This design was run with a modified .lib file in place of the original IHP SG13G2 PDK's. Gate delays, capacitances and power were changed (see the excerpt below), so these are not the results of the original IHP SG13G2. The PDK's .lef, .gds and wire RC files are unchanged.

--- config.mk ---
export PLATFORM = ihp-sg13g2
export DESIGN_NAME = mem_arbiter
export DESIGN_NICKNAME = d
export VERILOG_FILES = /design/src/rtl/mem_arbiter.sv
export SDC_FILE = /design/constraint.sdc
export NUM_CORES = 1
export LEC_CHECK = 0
export ABC_AREA = 1
export BUFFER_PORTS_ARGS = -buffer_cell sg13g2_buf_2
export CORE_ASPECT_RATIO = 1.4
export CORE_MARGIN = 35
export CORE_UTILIZATION = 47
export CTS_CLUSTER_DIAMETER = 100
export DETAILED_ROUTE_END_ITERATION = 10
export GPL_TIMING_DRIVEN = 0
export LIB_FILES = /design/modified/sg13g2_stdcell_typ_1p20V_25C.lib
export PLACE_DENSITY = 0.79
export REMOVE_ABC_BUFFERS = 1
export SLEW_MARGIN = 20
export SYNTH_ARGS = -nofsm -noshare
export SYNTH_HDL_FRONTEND = slang
export SYNTH_SLANG_ARGS = --single-unit
--- constraint.sdc ---
create_clock -name clk -period 0.8 [get_ports clk]
set_clock_uncertainty 0.05 [all_clocks]
set_input_delay 0.24 -clock clk [delete_from_list [all_inputs] [get_ports clk]]
set_output_delay 0.24 -clock clk [all_outputs]
set_load 0.02 [all_outputs]
--- src/rtl/mem_arbiter.sv ---
// mem_arbiter: shares one single-word memory port between the CPU and an
// external requester (boot loader / debug DMA) using req/ack transactions.
// Optional feature macro: MEM_ARB_RR_EN selects round-robin tie-breaking;
// when undefined, the CPU always wins ties.
module mem_arbiter #(
  parameter int unsigned AW  = 32,
  parameter int unsigned DW  = 32,
  parameter int unsigned LAT = 1
) (
  input  logic          clk,
  input  logic          reset,
  input  logic          cpu_req,
  input  logic          cpu_we,
  input  logic [AW-1:0] cpu_addr,
  input  logic [DW-1:0] cpu_wdata,
  output logic [DW-1:0] cpu_rdata,
  output logic          cpu_ack,
  input  logic          ext_req,
  input  logic          ext_we,
  input  logic [AW-1:0] ext_addr,
  input  logic [DW-1:0] ext_wdata,
  output logic [DW-1:0] ext_rdata,
  output logic          ext_ack,
  output logic          mem_en,
  output logic          mem_we,
  output logic [AW-1:0] mem_addr,
  output logic [DW-1:0] mem_wdata,
  input  logic [DW-1:0] mem_rdata
);

  localparam int unsigned CW = (LAT > 1) ? $clog2(LAT) : 1;

  typedef enum logic [1:0] {
    IDLE   = 2'd0,
    ACCESS = 2'd1,
    DONE   = 2'd2
  } state_t;

  state_t        state;
  logic [CW-1:0] cnt;
  logic          sel;       // 0 = CPU, 1 = EXT
  logic          last_sel;  // side served most recently, 1 = EXT
  logic          lat_we;
  logic          grant_ext_c;

`ifdef MEM_ARB_RR_EN
  // Round-robin: on a tie grant the side that was not served last
  always_comb begin
    grant_ext_c = 1'b0;
    if (cpu_req && ext_req) grant_ext_c = ~last_sel;
    else                    grant_ext_c = ext_req;
  end
`else
  logic unused_last_sel_c;
  assign unused_last_sel_c = last_sel;

  // Fixed priority: CPU wins every tie, EXT only when the CPU is quiet
  always_comb begin
    grant_ext_c = 1'b0;
    grant_ext_c = ext_req & ~cpu_req;
  end
`endif

  // Arbitration FSM: latch winner, sequence the memory access, return data and ack
  always_ff @(posedge clk) begin
    if (reset) begin
      state     <= IDLE;
      cnt       <= '0;
      sel       <= 1'b0;
      last_sel  <= 1'b1;
      lat_we    <= 1'b0;
      mem_en    <= 1'b0;
      mem_we    <= 1'b0;
      mem_addr  <= '0;
      mem_wdata <= '0;
      cpu_ack   <= 1'b0;
      ext_ack   <= 1'b0;
      cpu_rdata <= '0;
      ext_rdata <= '0;
    end else begin
      cpu_ack <= 1'b0;
      ext_ack <= 1'b0;
      case (state)
        IDLE: begin
          if (cpu_req || ext_req) begin
            sel       <= grant_ext_c;
            lat_we    <= grant_ext_c ? ext_we : cpu_we;
            mem_we    <= grant_ext_c ? ext_we : cpu_we;
            mem_addr  <= grant_ext_c ? ext_addr : cpu_addr;
            mem_wdata <= grant_ext_c ? ext_wdata : cpu_wdata;
            cnt       <= (grant_ext_c ? ext_we : cpu_we) ? '0 : CW'(LAT - 1);
            mem_en    <= 1'b1;
            state     <= ACCESS;
          end else begin
            mem_en <= 1'b0;
            mem_we <= 1'b0;
          end
        end
        ACCESS: begin
          if (cnt != '0) begin
            cnt <= cnt - CW'(1);
          end else begin
            mem_en <= 1'b0;
            mem_we <= 1'b0;
            state  <= DONE;
          end
        end
        DONE: begin
          if (!lat_we) begin
            if (sel) ext_rdata <= mem_rdata;
            else     cpu_rdata <= mem_rdata;
          end
          if (sel) ext_ack <= 1'b1;
          else     cpu_ack <= 1'b1;
          last_sel <= sel;
          state    <= IDLE;
        end
        default: begin
          mem_en <= 1'b0;
          mem_we <= 1'b0;
          state  <= IDLE;
        end
      endcase
    end
  end

endmodule

--- ihp-sg13g2_excerpts/config.mk ---
# Some lines of ihp-sg13g2/config.mk
# The design's config.mk overrides what is set with ?=.
export DONT_USE_CELLS += \
sg13g2_lgcp_1 \
sg13g2_sighold \
sg13g2_slgcp_1 \
sg13g2_dfrbp_2
export IO_PLACER_V ?= Metal2
export IO_PLACER_H ?= Metal3
export MIN_ROUTING_LAYER    ?= Metal2
export MAX_ROUTING_LAYER    ?= Metal5
--- ihp-sg13g2_excerpts/tech.lef ---
# Some lines of ihp-sg13g2/lef/sg13g2_tech.lef
LAYER Metal1
  TYPE ROUTING ;
  DIRECTION HORIZONTAL ;
  PITCH 0.42 ;
  WIDTH 0.16 ;
END Metal1
LAYER Metal2
  TYPE ROUTING ;
  DIRECTION VERTICAL ;
  PITCH 0.48 ;
  WIDTH 0.20 ;
END Metal2
LAYER Metal3
  TYPE ROUTING ;
  DIRECTION HORIZONTAL ;
  PITCH 0.42 ;
  WIDTH 0.20 ;
END Metal3
LAYER Metal4
  TYPE ROUTING ;
  DIRECTION VERTICAL ;
  PITCH 0.48 ;
  WIDTH 0.20 ;
END Metal4
LAYER Metal5
  TYPE ROUTING ;
  DIRECTION HORIZONTAL ;
  PITCH 0.42 ;
  WIDTH 0.20 ;
END Metal5
# Some lines of ihp-sg13g2/lef/sg13g2_stdcell.lef
SITE CoreSite
  CLASS CORE ;
  SIZE 0.48 BY 3.78 ;
END CoreSite
--- ihp-sg13g2_excerpts/setRC.tcl ---
# Some lines of ihp-sg13g2/setRC.tcl
# kohm/um and pF/um, for estimates until the routed wires are extracted.
set_layer_rc -layer Metal2 -resistance 2.53519E-03 -capacitance 1.69121E-04
set_layer_rc -layer Metal3 -resistance 1.54329E-03 -capacitance 1.82832E-04
set_layer_rc -layer Metal4 -resistance 6.31424E-04 -capacitance 1.66454E-04
set_layer_rc -layer Metal5 -resistance 6.84051E-04 -capacitance 8.57431E-05
set_wire_rc -signal -resistance 2.07259E-03 -capacitance 1.73072E-04
set_wire_rc -clock -resistance 2.48603E-03 -capacitance 1.44812E-04
--- ihp-sg13g2_excerpts/modified/cells.lib ---
/* Modified .lib (not the original IHP SG13G2 values) */
/* Excerpt of the modified library that the flow read. Cells: for some kinds of gate, the type with
   the most instances after synthesis of run 1. Some cells of the worst setup path after layout of
   run 1 are included. Some of that path's arcs have their delay table, with only the index points
   near the path's slews and loads. Further tables are examples, with their first few index points
   only. Other cells, attributes and tables are omitted. */
/* /design/modified/sg13g2_stdcell_typ_1p20V_25C.lib (modified) */
library (sg13g2_stdcell_typ_1p20V_25C) {
  delay_model : table_lookup;
  capacitive_load_unit (1,pf);
  leakage_power_unit : "1pW";
  time_unit : "1ns";
  voltage_unit : "1V";
  input_threshold_pct_fall : 50;
  input_threshold_pct_rise : 50;
  nom_voltage : 1.2;
  output_threshold_pct_fall : 50;
  output_threshold_pct_rise : 50;
  slew_lower_threshold_pct_fall : 20;
  slew_lower_threshold_pct_rise : 20;
  slew_upper_threshold_pct_fall : 80;
  slew_upper_threshold_pct_rise : 80;
  power_lut_template (POWER_7x7ds1) {
    variable_1 : input_transition_time;
    variable_2 : total_output_net_capacitance;
  }
  lu_table_template (TIMING_DELAY_7x7ds1) {
    variable_1 : input_net_transition;
    variable_2 : total_output_net_capacitance;
  }
  power_lut_template (passive_POWER_7x1ds1) {
    variable_1 : input_transition_time;
  }
  cell (sg13g2_buf_1) {
    area : 7.2576;
    pin (X) {
      direction : "output";
      function : "A";
      max_capacitance : 0.3;
      timing () {
        related_pin : "A";
        timing_sense : positive_unate;
        timing_type : combinational;
        cell_rise (TIMING_DELAY_7x7ds1) {
          index_1 ("0.0186, 0.0966");
          index_2 ("0.001, 0.0234, 0.039");
          values ( \
            "0.0273355, 0.0634233, 0.0873901", \
            "0.0456359, 0.0820754, 0.106081" \
          );
        }
      }
    }
    pin (A) {
      direction : "input";
      capacitance : 0.00208232;
    }
  }
  cell (sg13g2_buf_16) {
    area : 45.36;
    cell_leakage_power : 2493.7;
    pin (X) {
      direction : "output";
      function : "A";
      max_capacitance : 4.8;
      internal_power () {
        related_pin : "A";
        rise_power (POWER_7x7ds1) {
          index_1 ("0.0186, 0.0966, 0.174");
          index_2 ("0.001, 0.3744, 0.624");
          values ( \
            "0.0981516, 0.109226, 0.109965", \
            "0.0966082, 0.104295, 0.106846", \
            "0.0981805, 0.102611, 0.103374" \
          );
        }
      }
    }
    pin (A) {
      direction : "input";
      capacitance : 0.0156859;
    }
  }
  cell (sg13g2_buf_2) {
    area : 9.072;
    pin (X) {
      direction : "output";
      function : "A";
      max_capacitance : 0.6;
      timing () {
        related_pin : "A";
        timing_sense : positive_unate;
        timing_type : combinational;
        cell_fall (TIMING_DELAY_7x7ds1) {
          index_1 ("0.0186, 0.0966, 0.174");
          index_2 ("0.001, 0.0468");
          values ( \
            "0.0335762, 0.0674124", \
            "0.0535308, 0.088082", \
            "0.0666501, 0.102249" \
          );
        }
      }
    }
    pin (A) {
      direction : "input";
      capacitance : 0.00240972;
    }
  }
  cell (sg13g2_dfrbpq_1) {
    area : 48.9888;
    cell_leakage_power : 816.826;
    pin (Q) {
      direction : "output";
      function : "IQ";
      max_capacitance : 0.3;
      timing () {
        related_pin : "CLK";
        timing_sense : non_unate;
        timing_type : rising_edge;
        cell_fall (TIMING_DELAY_7x7ds1) {
          index_1 ("0.0186, 0.0966, 0.174");
          index_2 ("0.001, 0.0234, 0.039");
          values ( \
            "0.135771, 0.184024, 0.214483", \
            "0.168867, 0.217231, 0.247811", \
            "0.191116, 0.239454, 0.270001" \
          );
        }
      }
    }
    pin (CLK) {
      direction : "input";
      capacitance : 0.00296356;
      internal_power () {
        rise_power (passive_POWER_7x1ds1) {
          index_1 ("0.0186, 0.0966");
          values ( \
            "0.0160179, 0.0154577" \
          );
        }
      }
    }
    pin (D) {
      direction : "input";
      capacitance : 0.00151899;
    }
    pin (RESET_B) {
      direction : "input";
      capacitance : 0.00544273;
    }
    ff (IQ,IQN) {
      clear : "RESET_B'";
      clocked_on : "CLK";
      next_state : "D";
    }
  }
  cell (sg13g2_inv_1) {
    area : 5.4432;
    cell_leakage_power : 124.746;
    pin (Y) {
      direction : "output";
      function : "!(A)";
      max_capacitance : 0.3;
    }
    pin (A) {
      direction : "input";
      capacitance : 0.00229396;
    }
  }
  cell (sg13g2_inv_8) {
    area : 18.144;
    pin (Y) {
      direction : "output";
      function : "!(A)";
      max_capacitance : 2.4;
      timing () {
        related_pin : "A";
        timing_sense : negative_unate;
        timing_type : combinational;
        cell_rise (TIMING_DELAY_7x7ds1) {
          index_1 ("0.0186, 0.0966");
          index_2 ("0.001, 0.1872, 0.312");
          values ( \
            "0.00898244, 0.0465453, 0.070444", \
            "0.0165273, 0.0698582, 0.0947237" \
          );
        }
      }
    }
    pin (A) {
      direction : "input";
      capacitance : 0.0179606;
    }
  }
  cell (sg13g2_nand2_1) {
    area : 7.2576;
    cell_leakage_power : 93.4324;
    pin (Y) {
      direction : "output";
      function : "!(A*B)";
      max_capacitance : 0.3;
      timing () {
        related_pin : "A";
        timing_sense : negative_unate;
        timing_type : combinational;
        cell_rise (TIMING_DELAY_7x7ds1) {
          index_1 ("0.0186, 0.0966, 0.174");
          index_2 ("0.001, 0.0234, 0.039");
          values ( \
            "0.0161298, 0.0616708, 0.0923682", \
            "0.031031, 0.0919542, 0.123747", \
            "0.0384673, 0.115949, 0.151538" \
          );
        }
      }
    }
    pin (A) {
      direction : "input";
      capacitance : 0.00230874;
    }
    pin (B) {
      direction : "input";
      capacitance : 0.0023825;
    }
  }
  cell (sg13g2_nor2_1) {
    area : 7.2576;
    cell_leakage_power : 139.311;
    pin (Y) {
      direction : "output";
      function : "!(A+B)";
      max_capacitance : 0.3;
      timing () {
        related_pin : "A";
        timing_sense : negative_unate;
        timing_type : combinational;
        cell_rise (TIMING_DELAY_7x7ds1) {
          index_1 ("0.0186, 0.0966");
          index_2 ("0.001, 0.0234, 0.039");
          values ( \
            "0.0218129, 0.0899168, 0.136602", \
            "0.0341175, 0.106101, 0.152943" \
          );
        }
      }
    }
    pin (A) {
      direction : "input";
      capacitance : 0.00288865;
    }
    pin (B) {
      direction : "input";
      capacitance : 0.00277311;
    }
  }
  cell (sg13g2_o21ai_1) {
    area : 9.072;
    cell_leakage_power : 173.497;
    pin (Y) {
      direction : "output";
      function : "!((A1+A2)*B1)";
      max_capacitance : 0.3;
      timing () {
        related_pin : "A2";
        timing_sense : negative_unate;
        timing_type : combinational;
        cell_fall (TIMING_DELAY_7x7ds1) {
          index_1 ("0.0186, 0.0966, 0.174");
          index_2 ("0.001, 0.0234");
          values ( \
            "0.0204476, 0.06951", \
            "0.0325341, 0.0877453", \
            "0.0391411, 0.102779" \
          );
        }
      }
      internal_power () {
        related_pin : "B1";
        rise_power (POWER_7x7ds1) {
          index_1 ("0.0186, 0.0966, 0.174");
          index_2 ("0.001, 0.0234");
          values ( \
            "0.00193328, 0.00251954", \
            "0.0017582, 0.0022501", \
            "0.00192746, 0.00208497" \
          );
        }
      }
    }
    pin (A1) {
      direction : "input";
      capacitance : 0.00273096;
    }
    pin (A2) {
      direction : "input";
      capacitance : 0.00270589;
    }
    pin (B1) {
      direction : "input";
      capacitance : 0.0025998;
    }
  }
  cell (sg13g2_tiehi) {
    area : 7.2576;
    cell_leakage_power : 94.6477;
    pin (L_HI) {
      direction : "output";
      function : "1";
    }
  }
}
Results with the modified .lib:
Word-level counts from Yosys, hierarchy flattened
Index checks and enable logic that the tools add are counted.

Memories: 0. Output and inout port bits: 132. Input port bits: 166. Bits in writable memories: 0. Memory bits (read-only): 0. Word-level logic and storage cells: 48. Bits in registers: 137. Bits in latches: 0.

Divide/modulo/power cells: 0. Bitwise operators: 5. Add/subtract/negate cells: 1. Reduce and logical (&&, ||, !) cells: 10. Equal/unequal tests: 4. $mul: 0. Muxes and demuxes: 16. Shift operators: 0. $lt $le $gt $ge: 0.

Operator list (number): $mux W32 (2); $mux W1 (8); $reduce_and A2 Y1 (4); $pmux W1 S3 (2); $reduce_and A3 Y1 (2); $mux W2 (2); $ne A2 B2 Y1 const B (2); $not A1 Y1 (4); $pmux W2 S2 (1); $eq A2 B1 Y1 const B (1); $eq A2 B2 Y1 const B (1); $logic_not A2 Y1 (1); $pmux W1 S2 (1); $reduce_bool A2 Y1 (1); $reduce_or A2 Y1 (1); $and A1 B1 Y1 (1); $logic_or A1 B1 Y1 (1); $sub A1 B1 Y1 const B (1).

Logic depth before layout (Yosys ltp)
Gate-level depths: netlist of run 1.

Depth in word-level cells: 5. Mapped depth: 8. Gate-level depth less buffers: 5.

Worst setup path after synthesis of run 1
OpenSTA, ideal clock, no wires.

Path type: in2reg. Start point: in cpu_req. End point: reg mem_addr[0]. Buffers on the path: 3. Stages: 7. Path slack: 0.159 ns. Data required time: 0.649 ns. Data arrival time: 0.491 ns. Library setup time: 0.101 ns. Cell sequence: o21ai_1 -> buf_4 -> inv_8 -> buf_16 -> buf_16 -> o21ai_1 -> nor2_2.

Longest elaborated chain between the ends: 3. Elaborated cells between the ends (all ways): 5. Classes of those cells: mux (1); bitwise (2); reduce/logical (2).

Ends and longest elaborated chain: start, declared (RTL line 12) `input logic cpu_req,`; $not A1 Y1 (RTL line 60) `grant_ext_c = ext_req & ~cpu_req;`; $and A1 B1 Y1 (RTL line 60); $mux W32 (RTL line 89) `mem_addr <= grant_ext_c ? ext_addr : cpu_addr;`; end signal, assigned (RTL line 89); end, declared (RTL line 26) `output logic [AW-1:0] mem_addr,`.

Several ways; a longest one is shown, not always the timed one. A chain may end at the register's enable or synchronous reset.

Final worst setup path of run 1
Start point: reg state[1]. End point: reg mem_wdata[29].

Longest elaborated chain between the ends: 2.

Ends and longest elaborated chain: start, declared (RTL line 39) `state_t state;`; start signal, assigned (RTL line 67) `state <= IDLE;`; start signal, assigned (RTL line 93) `state <= ACCESS;`; start signal, assigned (RTL line 105) `state <= DONE;`; $logic_not A2 Y1 (RTL line 83) `case (state)`; $reduce_and A2 Y1 (no line); end signal, assigned (RTL line 90) `mem_wdata <= grant_ext_c ? ext_wdata : cpu_wdata;`; end, declared (RTL line 27) `output logic [DW-1:0] mem_wdata,`.

Every way passes these cells.

The excerpt's cells in the synthesized netlist of run 1
Cells by type: o21ai_1 (number 196, area of all instances 1778.1 µm²); dfrbpq_1 (number 136, area of all instances 6662.5 µm²); nor2_1 (number 101, area of all instances 733.0 µm²); inv_1 (number 101, area of all instances 549.8 µm²); nand2_1 (number 73, area of all instances 529.8 µm²); buf_16 (number 21, area of all instances 952.6 µm²); buf_1 (number 12, area of all instances 87.1 µm²); buf_2 (number 4, area of all instances 36.3 µm²); inv_8 (number 1, area of all instances 18.1 µm²); tiehi (number 1, area of all instances 7.3 µm²); other types (10) (number 187, area of all instances 2322.4 µm²); total (number 833, area of all instances 13676.9 µm²).

Cell delays on the worst setup path of the routed design of run 1
With extracted wires. A load is pins plus wire; the timer also models wire resistance, so a delay can differ from the table's value at that load.

Path type: reg2reg. Launch clock arrival: 0.1743 ns.

Arcs: dfrbpq_1 (timing arc CLK to Q, edge in and out rise to fall, input wire delay 0.0000 ns, input slew 0.0124 ns, fanout 3, load capacitance 0.0159 pF, cell delay 0.1652 ns, arrival at the output 0.3395 ns); nor2_1 (timing arc A to Y, edge in and out fall to rise, input wire delay 0.0001 ns, input slew 0.0500 ns, fanout 1, load capacitance 0.0044 pF, cell delay 0.0373 ns, arrival at the output 0.3770 ns); o21ai_1 (timing arc B1 to Y, edge in and out rise to fall, input wire delay 0.0000 ns, input slew 0.0297 ns, fanout 2, load capacitance 0.0174 pF, cell delay 0.0545 ns, arrival at the output 0.4315 ns); buf_2 (timing arc A to X, edge in and out fall to fall, input wire delay 0.0004 ns, input slew 0.0602 ns, fanout 4, load capacitance 0.0403 pF, cell delay 0.0730 ns, arrival at the output 0.5048 ns); inv_8 (timing arc A to Y, edge in and out fall to rise, input wire delay 0.0004 ns, input slew 0.0410 ns, fanout 3, load capacitance 0.0194 pF, cell delay 0.0153 ns, arrival at the output 0.5205 ns); buf_2 (timing arc A to X, edge in and out rise to rise, input wire delay 0.0002 ns, input slew 0.0116 ns, fanout 5, load capacitance 0.0266 pF, cell delay 0.0504 ns, arrival at the output 0.5711 ns); buf_2 (timing arc A to X, edge in and out rise to rise, input wire delay 0.0004 ns, input slew 0.0349 ns, fanout 8, load capacitance 0.0337 pF, cell delay 0.0625 ns, arrival at the output 0.6339 ns); buf_1 (timing arc A to X, edge in and out rise to rise, input wire delay 0.0002 ns, input slew 0.0428 ns, fanout 4, load capacitance 0.0226 pF, cell delay 0.0678 ns, arrival at the output 0.7019 ns); o21ai_1 (timing arc A2 to Y, edge in and out rise to fall, input wire delay 0.0003 ns, input slew 0.0546 ns, fanout 1, load capacitance 0.0092 pF, cell delay 0.0450 ns, arrival at the output 0.7472 ns); nor2_2 (timing arc A to Y, edge in and out fall to rise, input wire delay 0.0001 ns, input slew 0.0377 ns, fanout 1, load capacitance 0.0055 pF, cell delay 0.0306 ns, arrival at the output 0.7779 ns).

Data arrival time: 0.7780 ns. Data required time: 0.8266 ns. Path slack: 0.0487 ns.

Results with the modified .lib:
==> summary.txt, run 1 <==
Logic synthesis
  • Synth Warn #: 1
  • Synthesized area: 0.0137 mm2
  • Post-synth top area share: 48.7%
  • Area leader, netlist: dfrbpq_1
  • Synth top area cells: dfrbpq_1 (49%), o21ai_1 (13%), buf_16 (7.0%), nor2b_2 (6.0%), nor2_1 (5.4%)
  • Syn Area/Cell: 16.4 um2
  • Post-Syn Instances: 833
  • Sequential-to-total area share from yosys stat: 48.7%
  • FF+latch count, synth: 136
  • Library cells used by synthesis: 20

GRT
  • Pin count of the biggest net entering global routing: 17
  • Initial antenna violation count: 0
  • Vias in the first global route: 6910
  • First-pass GRT wire length: 53200 um
  • GRT Total Usage: 8.29%
  • Grt total ovfl: 0

CTS
  • Clk sink count: 136
  • H-tree depth: 5
  • Total CTS buffers: 49
  • CTS root buf: buf_8
  • Clk slew on worst S/H paths: 0.01 ns
  • Later-pin clock latency in the skew report: 0.18 ns
  • CTS tree: done
  • CTS max path bufs: 3

Floorplanning
  • Die ar.: 0.0582 mm2
  • Row Count: 52
  • # Taps: 0
  • Total core area: roughly 0.028 mm2
  • Initial Utilization: around 48%
  • Die Wd: 214 um
  • Die height: 272 um
  • IO Pins: 298

Cells and area
  • FF/Latch Area: 0.00666 mm2
  • # fillers: 1476
  • Area occupied by multi-input gates: 0.00495 mm2
  • Nets: 1519
  • Fin area: approximately 0.018 mm2
  • Commonest cells after routing, fill and taps aside: buf_2 (311), o21ai_1 (196), dfrbpq_1 (136), tiehi (136)
  • Commonest non-fill, non-tap cell in the layout: buf_2
  • N_diodes: 0
  • Share of cells above drive strength 1: 39.1%
  • Synth-to-layout area growth: 33.2%

Critical path
  • Critical Path End Type: flip-flop
  • Crit Path Class: flip-flop to flip-flop
  • Reg2Reg Capture Point: mem_wdata[29]$_SDFFE_PP0P_
  • Crit path max fanout: 8
  • Reg-to-reg slack, setup: 0.05 ns
  • Worst-case reg-to-reg path depth: 9
  • Critical Path Slowest Stage Cell: dfrbpq_1
  • Startpoint Class: flip-flop
  • Worst r2r src: state[1]$_SDFFE_PP0P_
  • Crit-path max cell delay: roughly 0.17 ns
  • CP most frequent cell: buf_2
  • Crit path DAT: 0.78 ns
  • Crit path to: mem_wdata[29]$_SDFFE_PP0P_
  • CP required: 0.83 ns
  • Worst setup startpoint: state[1]$_SDFFE_PP0P_
  • Crit-path cells: nor2_1 > o21ai_1 > buf_2 > inv_8 > buf_2 > buf_2 > buf_1 > o21ai_1 > nor2_2

Min path
  • Hold Path Cell Cnt: 2
  • Hold WC Path Type: input pin to flip-flop

Routing
  • Detailed Route WL: ~37000 um
  • Via count: 6640
  • DR vias/cell: 4.89
  • DR iter-0 viols: 340
  • DR pass1 iterations: 4
  • # DRC: 0
  • Routed length on Metal2: 19400 um
  • Metal3 WL post-DR: about 17000 um
  • DR WL Metal4: 496 um
  • Routed WL per cell: 27.5 um
  • ANT nets after route: 0

Placed design
  • Worst slack at placement: -0.188 ns
  • Dpl hpwl: ~31000 um
  • Placement Cell Area: around 0.017 mm2
  • I/O Buffers: approximately 300
  • Routability cong.: 0.612

Job
  • Number of max-cap violations: 0

Status
  • Status: finished, violations left
  • Failing checks: max-fanout violations

Timing
  • RSZ-0062 raised after global routing: false
  • Hold Fails Final Rpt: 0
  • Setup TNS: 0 ns
  • Hold WS: approximately 0.11 ns
  • Setup violations, final: 0
  • Tcrit/Tclk final: between 90% and 100%
  • Max-fanout violation count: 1
  • Worst Max-Slew Pin Slew: 0.109 ns
  • Max Fclk: between 1000 and 1500 MHz
  • Final critical delay including setup and external delays: 0.751 ns
  • Post-route setup slack: 0.0487 ns
  • Max-slew violations: 0
  • Relative slew margins: 95.6%

Pwr
  • Pwr/cell area: 1540 mW/mm2
  • P_leak: 1240 nW
  • Peak supply drop: 28.1 mV
[metal layers]
layer | share of wire, % | vias to the layer above | track usage (%)
Metal4 | 1.3 | 2 | 0.0599
Metal3 | 47 | 101 | 13.8
Metal2 | 52 | 2922 | 19.9
Metal5 | 0.0080 | - | 0
Metal1 | - | 3615 | -
[area by class of cell]
| cell class | instances | area share, % |
|---|---|---|
| Clock buffer | 57 | 8.89 |
| Inverter | 104 | 3.24 |
| Multi-Input combinational cell | 534 | 27.1 |
| Sequential cell | 136 | 36.6 |
| Tie cell | 136 | 5.42 |
| Timing Repair Buffer | 392 | 18.7 |
[worst max-delay path, delay by kind of cell (launching register included)]
kind                   cells  cell delay (ns)
buffers and inverters      5             0.27
DFF                        1             0.17
AOI/OAI and AO/OA          2             0.09
and+or+nand+nor            2             0.07
[logic make-up after synthesis]
group | share of synthesized area (%)
AOI/OAI and AO/OA | 13.0
DFF | 48.7
buffers and inverters | 15.1
other | 0.0531
and+or+nand+nor | 23.2
[registers in the layout, summed over array words and instances, names as in the netlist]
signal / count
state: 2
cpu_rdata: 32
mem_we: 1
cpu_ack: 1
mem_en: 1
mem_wdata: 32
lat_we: 1
mem_addr: 32
ext_rdata: 32
sel: 1
ext_ack: 1
[cell usage after synthesis]
library cell and count:
nand2_2 58, buf_16 21, buf_1 12, inv_8 1
nor2_1 101, nand2_1 73, nor2b_2 65, dfrbpq_1 136
tiehi 1, o21ai_1 196, nor2b_1 2, nor2_2 34
nor3_2 2, nand3_1 1, buf_4 11, buf_8 10
nor3_1 2, inv_1 101, inv_4 2, buf_2 4
[power by group]
group          switching [mW]  total [mW]  internal, mW
sequential              0.154        14.5          14.3
combinational            1.35        2.58          1.23
clock                    2.54        10.9          8.40
[timing repair]
action                     CTS  global route
hold buffers                 0             0
pin swaps                    0             0
setup buffers                1             0
gates resized for setup      4            12
setup endpoints to repair   18            44
[worst min path at each step]
stage	start	endpoint
after floorplan	state[1]$_SDFFE_PP0P_	state[1]$_SDFFE_PP0P_
after CTS	reset	sel$_SDFFE_PP0P_
after global routing	reset	sel$_SDFFE_PP0P_
final	reset	sel$_SDFFE_PP0P_
after global placement	state[1]$_SDFFE_PP0P_	state[1]$_SDFFE_PP0P_
after detailed placement	mem_en$_SDFFE_PP0P_	mem_en$_SDFFE_PP0P_
[per-stage QoR]
step           power (mW)  util [%]  cells
3_5_place_dp         17.1      58.5   1301
2_1_floorplan        15.8         -    910
6_report             28.0      64.4   1359
4_1_cts              28.1      64.3   1359
5_1_grt              28.7      64.4   1359
3_3_place_gp         16.9      56.1   1207
No activity file was read; power rests on OpenSTA's default activity.
==> inputs of run 2 (changes only) <==
==> constraint.sdc (replaced) <==
create_clock -name clk -period 0.8 [get_ports clk]
set_clock_uncertainty 0.05 [all_clocks]
set_input_delay 0.04 -clock clk [delete_from_list [all_inputs] [get_ports clk]]
set_output_delay 0.04 -clock clk [all_outputs]
set_load 0.02 [all_outputs]
Results with the modified .lib:
==> run 2 against run 1 <==
The flow still finishes with violations (max-fanout violations). Die area unchanged. Largest cell class unchanged. Highest routed layer unchanged. Setup slack got worse by 0.015 ns. Worst hold slack got worse by 0.066 ns. Sequential power about the same.
==> summary.txt, run 2 (synthesis gave the netlist of run 1 again) <==
Pwr
  • Overall Power: 29.0 mW (+3.5%)
  • P_leak: 1140 nW (-7.9%)
  • Pwr/cell area: 1380 mW/mm2 (-9.8%)
  • Peak supply drop: 28.3 mV (+0.62%)

Floorplanning
  • # Taps: 0 (unchanged)
  • Die ar.: 0.0582 mm2 (unchanged)
  • Total core area: 0.0283 mm2 (unchanged)
  • IO Pins: 298 (unchanged)
  • Row Count: 52 (unchanged)
  • Die height: 272 um (unchanged)
  • Initial Utilization: 48.3% (unchanged)
  • Die Wd: 214 um (unchanged)

Routing
  • # DRC: 0 (unchanged)
  • Routed WL per cell: 30.6 um (+11%)
  • Detailed Route WL: 46600 um (+25%)
  • Via count: 8248 (+24%)
  • DR vias/cell: 5.41 (+11%)
  • DR iter-0 viols: 756 (+120%)
  • DR pass1 iterations: 5 (+1)
  • ANT nets after route: 0 (unchanged)

CTS
  • Total CTS buffers: 49 (unchanged)
  • CTS tree: done
  • Clk sink count: 136 (unchanged)
  • Clk slew on worst S/H paths: 0.01 ns (about the same)
  • CTS root buf: buf_8
  • Later-pin clock latency in the skew report: 0.18 ns (about the same)
  • CTS max path bufs: 3 (unchanged)
  • H-tree depth: 5 (unchanged)

Timing
  • Setup TNS: 0 ns (unchanged)
  • Max-slew violations: 0 (unchanged)
  • Tcrit/Tclk final: 95.8% (+1.9 points)
  • Hold Fails Final Rpt: 0 (unchanged)
  • Setup violations, final: 0 (unchanged)
  • RSZ-0062 raised after global routing: false
  • Worst Max-Slew Pin Slew: 0.109 ns (-0.000772 ns)
  • Relative slew margins: 95.7% (about the same)
  • Max-fanout violation count: 1 (unchanged)
  • Hold WS: 0.0446 ns (-0.0661 ns)
  • Max Fclk: 1300 MHz (-2.0%)
  • Final critical delay including setup and external delays: 0.767 ns (+0.0153 ns)

GRT
  • First-pass GRT wire length: 65800 um (+24%)
  • Vias in the first global route: 8183 (+18%)
  • Pin count of the biggest net entering global routing: 17 (unchanged)
  • GRT Total Usage: 10.3% (+2.0 points)
  • Grt total ovfl: 0 (unchanged)
  • Initial antenna violation count: 0 (unchanged)

Cells and area
  • Commonest non-fill, non-tap cell in the layout: buf_2
  • Nets: 1684 (+11%)
  • Layout Cells excl Fill: 1524 (+12%)
  • Core Util, Final: 73.9% (+9.5 points)
  • Share of cells above drive strength 1: 35.2% (-3.9 points)
  • N_diodes: 0 (unchanged)
  • Commonest cells after routing, fill and taps aside: buf_2 (315), o21ai_1 (196), dlygate4sd3_1 (163)
  • Synth-to-layout area growth: 52.9%

Critical path
  • Critical Path Slowest Stage Cell: dlygate4sd3_1
  • Crit-path cells: buf_2 > nor2b_2 > buf_1 > buf_1 > buf_1 > buf_2 > nand2_1 > o21ai_1 > dlygate4sd3_1 > nor2_1 > nor2_1
  • CP required: 0.82 ns (about the same)
  • Crit path to: mem_wdata[4]$_SDFFE_PP0P_
  • Worst-case reg-to-reg path depth: 7 (-2)
  • Crit-path max cell delay: 0.21 ns (+0.04 ns)
  • CP most frequent cell: buf_1
  • Worst setup startpoint: ext_req
  • Crit path max fanout: 8 (unchanged)
  • Reg-to-reg slack, setup: 0.04 ns (about the same)
  • Startpoint Class: input pin
  • Crit path DAT: 0.79 ns (about the same)
  • Critical Path End Type: flip-flop
  • Reg2Reg Capture Point: cpu_rdata[17]$_SDFFE_PP0P_
  • Crit Path Class: input pin to flip-flop
  • Worst r2r src: state[1]$_SDFFE_PP0P_

Status
  • Failing checks: max-fanout violations
  • Status: finished, violations left

Placed design
  • I/O Buffers: 297 (unchanged)
  • Placed cells: 1301 (unchanged)
  • Dpl hpwl: 31200 um (unchanged)
  • Routability cong.: 0.612 (unchanged)

Job
  • Number of max-cap violations: 0 (unchanged)

Min path
  • Hold WC Path Type: input pin to flip-flop
-- run 2: cell count changes in the layout (fill, tap and decap cells not counted), sizes merged --
| cell | before | now |
|---|---|---|
| buf | 449 | 451 |
| dlygate4sd3 | 0 | 163 |
-- run 2: metal layers --
layer / global-route usage [%] / vias to the layer above / routed length (um)
Metal5: 0 / - / 59
Metal4: 1.06 / 8 / 3180
Metal3: 15.1 / 434 / 19700
Metal2: 26.1 / 3862 / 23700
Metal1: - / 3944 / -
-- run 2: per-stage QoR --
| stage | setup slack [ns] | cell area, um2 |
|---|---|---|
| detailed placement | -0.0521 | 16600 |
| global placement | -1.21 | 15900 |
| global route | 0.00220 | 20900 |
| finish | 0.0334 | 20900 |
| floorplan | -0.421 | 13200 |
| CTS | 0.00808 | 20900 |
-- run 2: what timing repair did --
| item | CTS | global route |
|---|---|---|
| pin swaps | 0 | 0 |
| endpoints found under the setup margin | 18 | 51 |
| setup buffers | 1 | 2 |
| resized for setup | 4 | 18 |
| hold endpoints to repair | 135 | 0 |
| hold buffers | 163 | 0 |
-- run 2: how the worst min path moves through the flow --
| stage | startpoint | to | slack, ns | cells past startpoint |
|---|---|---|---|---|
| finish | ext_req | mem_wdata[19]$_SDFFE_PP0P_ | 0.04 | 5 |
| global route | ext_req | mem_wdata[19]$_SDFFE_PP0P_ | 0.05 | 5 |
| CTS | ext_req | mem_wdata[13]$_SDFFE_PP0P_ | 0.04 | 5 |
| detailed placement | reset | sel$_SDFFE_PP0P_ | 0.09 | 2 |
| global placement | reset | sel$_SDFFE_PP0P_ | 0.09 | 2 |
| floorplan | reset | state[1]$_SDFFE_PP0P_ | 0.03 | 1 |
-- run 2: worst max-delay path: cells and delay by family --
family	cells	cell delay [ns]
AOI/OAI and AO/OA	1	0.03
and+or+nand+nor	4	0.19
buffers and inverters	6	0.53
-- run 2: final cells by class --
| cell class | count | area [um2] |
|---|---|---|
| Inverter | 104 | 590 |
| Sequential cell | 136 | 6660 |
| Clock buffer | 57 | 1620 |
| Multi-Input combinational cell | 534 | 4950 |
| Timing Repair Buffer | 557 | 6110 |
| Fill cell | 1096 | 7390 |
| Tie cell | 136 | 987 |
-- run 2: where the power goes --
| part | internal (mW) | total, mW | switching (mW) |
|---|---|---|---|
| Clock | 8.40 | 11.0 | 2.58 |
| Sequential | 14.3 | 14.5 | 0.176 |
| Combinational | 1.94 | 3.50 | 1.56 |
==> inputs of run 3 (changes only) <==
- CAP_MARGIN: not set -> 20
- CORE_UTILIZATION: 47 -> 53
- PLACE_DENSITY: 0.79 -> 0.84
- clock period: 0.8 -> 0.9 ns (I/O delays scaled with it)
Results with the modified .lib:
==> run 3 against run 2 <==
Wire length increased by 8.5%. Core utilization increased by 9.2 points. Final cell count decreased by 0.39%. Setup slack improved by 0.0093 ns. Clock-buffer cell count unchanged. First-iteration DRC count increased by 16%. Critical path depth decreased by 1. Register-to-register slack about the same. Design area decreased by 0.37%. Combinational power decreased by 9.4%. The run still ends with max-fanout violations unresolved. Sequential power decreased by 11%. Die area decreased by 8.1%.
==> summary.txt, run 3 (synthesis gave the netlist of run 1 again) <==
Status
  • Status: finished, violations left
  • Failing checks: max-fanout violations

Routing
  • ANT nets after route: 0 (unchanged)
  • DR vias/cell: 5.79 (+6.9%)
  • Metal3 WL post-DR: 21100 um (+7.4%)
  • DR WL Metal4: 5560 um (+75%)
  • Via count: 8782 (+6.5%)
  • DR pass1 iterations: 5 (unchanged)
  • # DRC: 0 (unchanged)
  • Detailed Route WL: 50500 um (+8.5%)
  • Routed length on Metal2: 23800 um (+0.35%)
  • DR iter-0 viols: 878 (+16%)
  • Routed WL per cell: 33.3 um (+8.9%)

Pwr
  • Peak supply drop: 16.9 mV (-40%)
  • Sw frac: 15.4% (+0.49 points)
  • Clock power frac: 37.9% (about the same)
  • P_int: 21.9 mW (-11%)
  • Sequential share of power: 49.8% (-0.2 points)
  • Pwr/cell area: 1240 mW/mm2 (-10%)
  • P_leak: 839 nW (-26%)
  • Sw power: 3.98 mW (-7.7%)
  • Share of total power in combinational logic: 12.2% (about the same)

Critical path
  • Worst setup startpoint: state[1]$_SDFFE_PP0P_
  • Crit-path cells: nor2_1 > o21ai_1 > buf_4 > buf_2 > inv_8 > buf_2 > buf_2 > buf_2 > o21ai_1 > nor2_1
  • Startpoint Class: flip-flop
  • CP required: 0.92 ns (+0.10 ns)
  • CP most frequent cell: buf_2
  • Reg-to-reg slack, setup: 0.04 ns (about the same)
  • Crit-path max cell delay: 0.16 ns (-0.05 ns)
  • CP Depth: 10 (-1)
  • Critical Path End Type: flip-flop
  • Buf/Inv on CP: 6 (unchanged)
  • Crit path DAT: 0.88 ns (+0.09 ns)
  • Reg2Reg Capture Point: mem_wdata[27]$_SDFFE_PP0P_
  • Largest delay share family, worst path: buffers and inverters
  • Critical Path Slowest Stage Cell: dfrbpq_1
  • Crit path max fanout: 8 (unchanged)
  • Worst r2r src: state[1]$_SDFFE_PP0P_
  • Crit path to: mem_wdata[27]$_SDFFE_PP0P_
  • Worst-case reg-to-reg path depth: 10 (+3)
  • Crit Path Class: flip-flop to flip-flop

Timing
  • Max-slew violations: 0 (unchanged)
  • Final critical delay including setup and external delays: 0.857 ns
  • Max-fanout violation count: 1 (unchanged)
  • Hold Fails Final Rpt: 0 (unchanged)
  • Setup violations, final: 0 (unchanged)
  • Relative slew margins: 95.5% (-0.14 points)
  • Tcrit/Tclk final: between 90% and 100%
  • Post-route setup slack: 0.0427 ns (+0.00932 ns)
  • RSZ-0062 raised after global routing: false
  • Max Fclk: 1170 MHz
  • Setup TNS: 0 ns (unchanged)
  • Worst Max-Slew Pin Slew: 0.112 ns (+0.00346 ns)

Floorplanning
  • Die Wd: 206 um (-3.9%)
  • Die height: 260 um (-4.3%)
  • # Taps: 0 (unchanged)
  • IO Pins: 298 (unchanged)
  • Die ar.: 0.0535 mm2 (-8.1%)
  • Row Count: 49 (-5.8%)
  • Initial Utilization: 54.6% (+6.2 points)
  • Total core area: 0.0251 mm2 (-11%)

GRT
  • Vias in the first global route: 8359 (+2.2%)
  • Initial antenna violation count: 0 (unchanged)
  • First-pass GRT wire length: 69300 um (+5.4%)
  • Grt total ovfl: 0 (unchanged)
  • GRT Total Usage: 11.7% (+1.5 points)
  • Pin count of the biggest net entering global routing: 17 (unchanged)

Min path
  • Hold WC Path Type: input pin to flip-flop

Placed design
  • I/O Buffers: 297 (unchanged)
  • Dpl hpwl: 30900 um (-0.84%)
  • Worst slack at placement: -0.0851 ns (-0.0330 ns)
  • Routability cong.: 0.592 (-3.3%)
  • Placement Cell Area: 0.0165 mm2 (-0.13%)

CTS
  • H-tree depth: 5 (unchanged)
  • CTS max path bufs: 3 (unchanged)
  • CTS tree: done
  • Clk sink count: 136 (unchanged)
  • CTS root buf: buf_8
  • Clk slew on worst S/H paths: 0.02 ns (about the same)
  • Total CTS buffers: 49 (unchanged)
  • Later-pin clock latency in the skew report: 0.17 ns (about the same)

Cells and area
  • Fin area: 0.0208 mm2 (-0.37%)
  • N_diodes: 0 (unchanged)
  • # fillers: 765 (-30%)
  • Share of cells above drive strength 1: 34.6% (-0.59 points)
  • Area occupied by multi-input gates: 0.00495 mm2 (unchanged)
  • Nets: 1678 (-0.36%)
  • Synth-to-layout area growth: 52.3%
  • Commonest non-fill, non-tap cell in the layout: buf_2
  • Commonest cells after routing, fill and taps aside: buf_2 (305), o21ai_1 (196), dlygate4sd3_1 (162)
  • FF/Latch Area: 0.00666 mm2 (unchanged)

Job
  • Number of max-cap violations: 0 (unchanged)
run 3: cell types whose count changed in the layout (fill, tap and decap cells not counted), sizes merged:
cell         change
buf              -5
dlygate4sd3      -1
run 3: layer usage:
layer	track usage [%]	vias to the layer above	part of all wire (%)
Metal5	0	-	0.20
Metal1	-	3930	-
Metal4	1.92	14	11
Metal3	17.2	698	42
Metal2	29.2	4140	47
run 3: layout make-up:
| type | count | area share, % |
|---|---|---|
| clock buffers | 57 | 7.78 |
| inverters | 104 | 2.83 |
| multi-input cells | 534 | 23.7 |
| flip-flops and latches | 136 | 32.0 |
| tie cells | 136 | 4.74 |
| repair buffers | 551 | 28.9 |
run 3: timing repair:
item	CTS	global route
endpoints found under the setup margin	14	18
pin swaps	0	0
resized for setup	2	6
setup buffers	2	0
hold buffers	161	1
endpoints found under the hold margin	133	1
run 3: worst register-to-register path, stage delays in order (launching register included):
cell and delay [ns]:
dfrbpq_1 0.16, nor2_1 0.06, o21ai_1 0.03, buf_4 0.04
buf_2 0.07, inv_8 0.02, buf_2 0.06, buf_2 0.07
buf_2 0.08, o21ai_1 0.05, nor2_1 0.06
run 3: per-stage QoR:
| step | power [mW] | hold slack, ns | std cells | utilization, % |
|---|---|---|---|---|
| 3_5_place_dp | 15.2 | 0.0904 | 1298 | 66.0 |
| 6_report | 25.9 | 0.0187 | 1518 | 83.1 |
| 5_1_grt | 26.4 | 0.00583 | 1518 | 83.1 |
| 3_3_place_gp | 15.0 | 0.0895 | 1207 | 63.3 |
| 2_1_floorplan | 14.0 | 0.0365 | 910 | - |
| 4_1_cts | 25.5 | 0.00221 | 1518 | 83.0 |
run 3: worst min-delay path by stage:
stage / depth (start not counted) / to / startpoint / slack (ns)
after floorplan: 1 / state[1]$_SDFFE_PP0P_ / reset / 0.04
after global placement: 2 / state[1]$_SDFFE_PP0P_ / reset / 0.09
after detailed placement: 2 / state[1]$_SDFFE_PP0P_ / reset / 0.09
after CTS: 5 / mem_addr[26]$_SDFFE_PP0P_ / ext_addr[26] / 0.002
after global routing: 5 / mem_addr[26]$_SDFFE_PP0P_ / ext_addr[26] / 0.006
final: 4 / lat_we$_SDFFE_PP0P_ / cpu_we / 0.02
run 3: power groups by stage:
stage / Clock (mW) / Combinational, mW / Sequential (mW)
floorplan: 0 / 0.912 / 13.1
global placement: 0 / 2.14 / 12.9
detailed placement: 0 / 2.25 / 12.9
CTS: 9.72 / 2.95 / 12.9
global route: 10.1 / 3.33 / 12.9
finish: 9.81 / 3.17 / 12.9
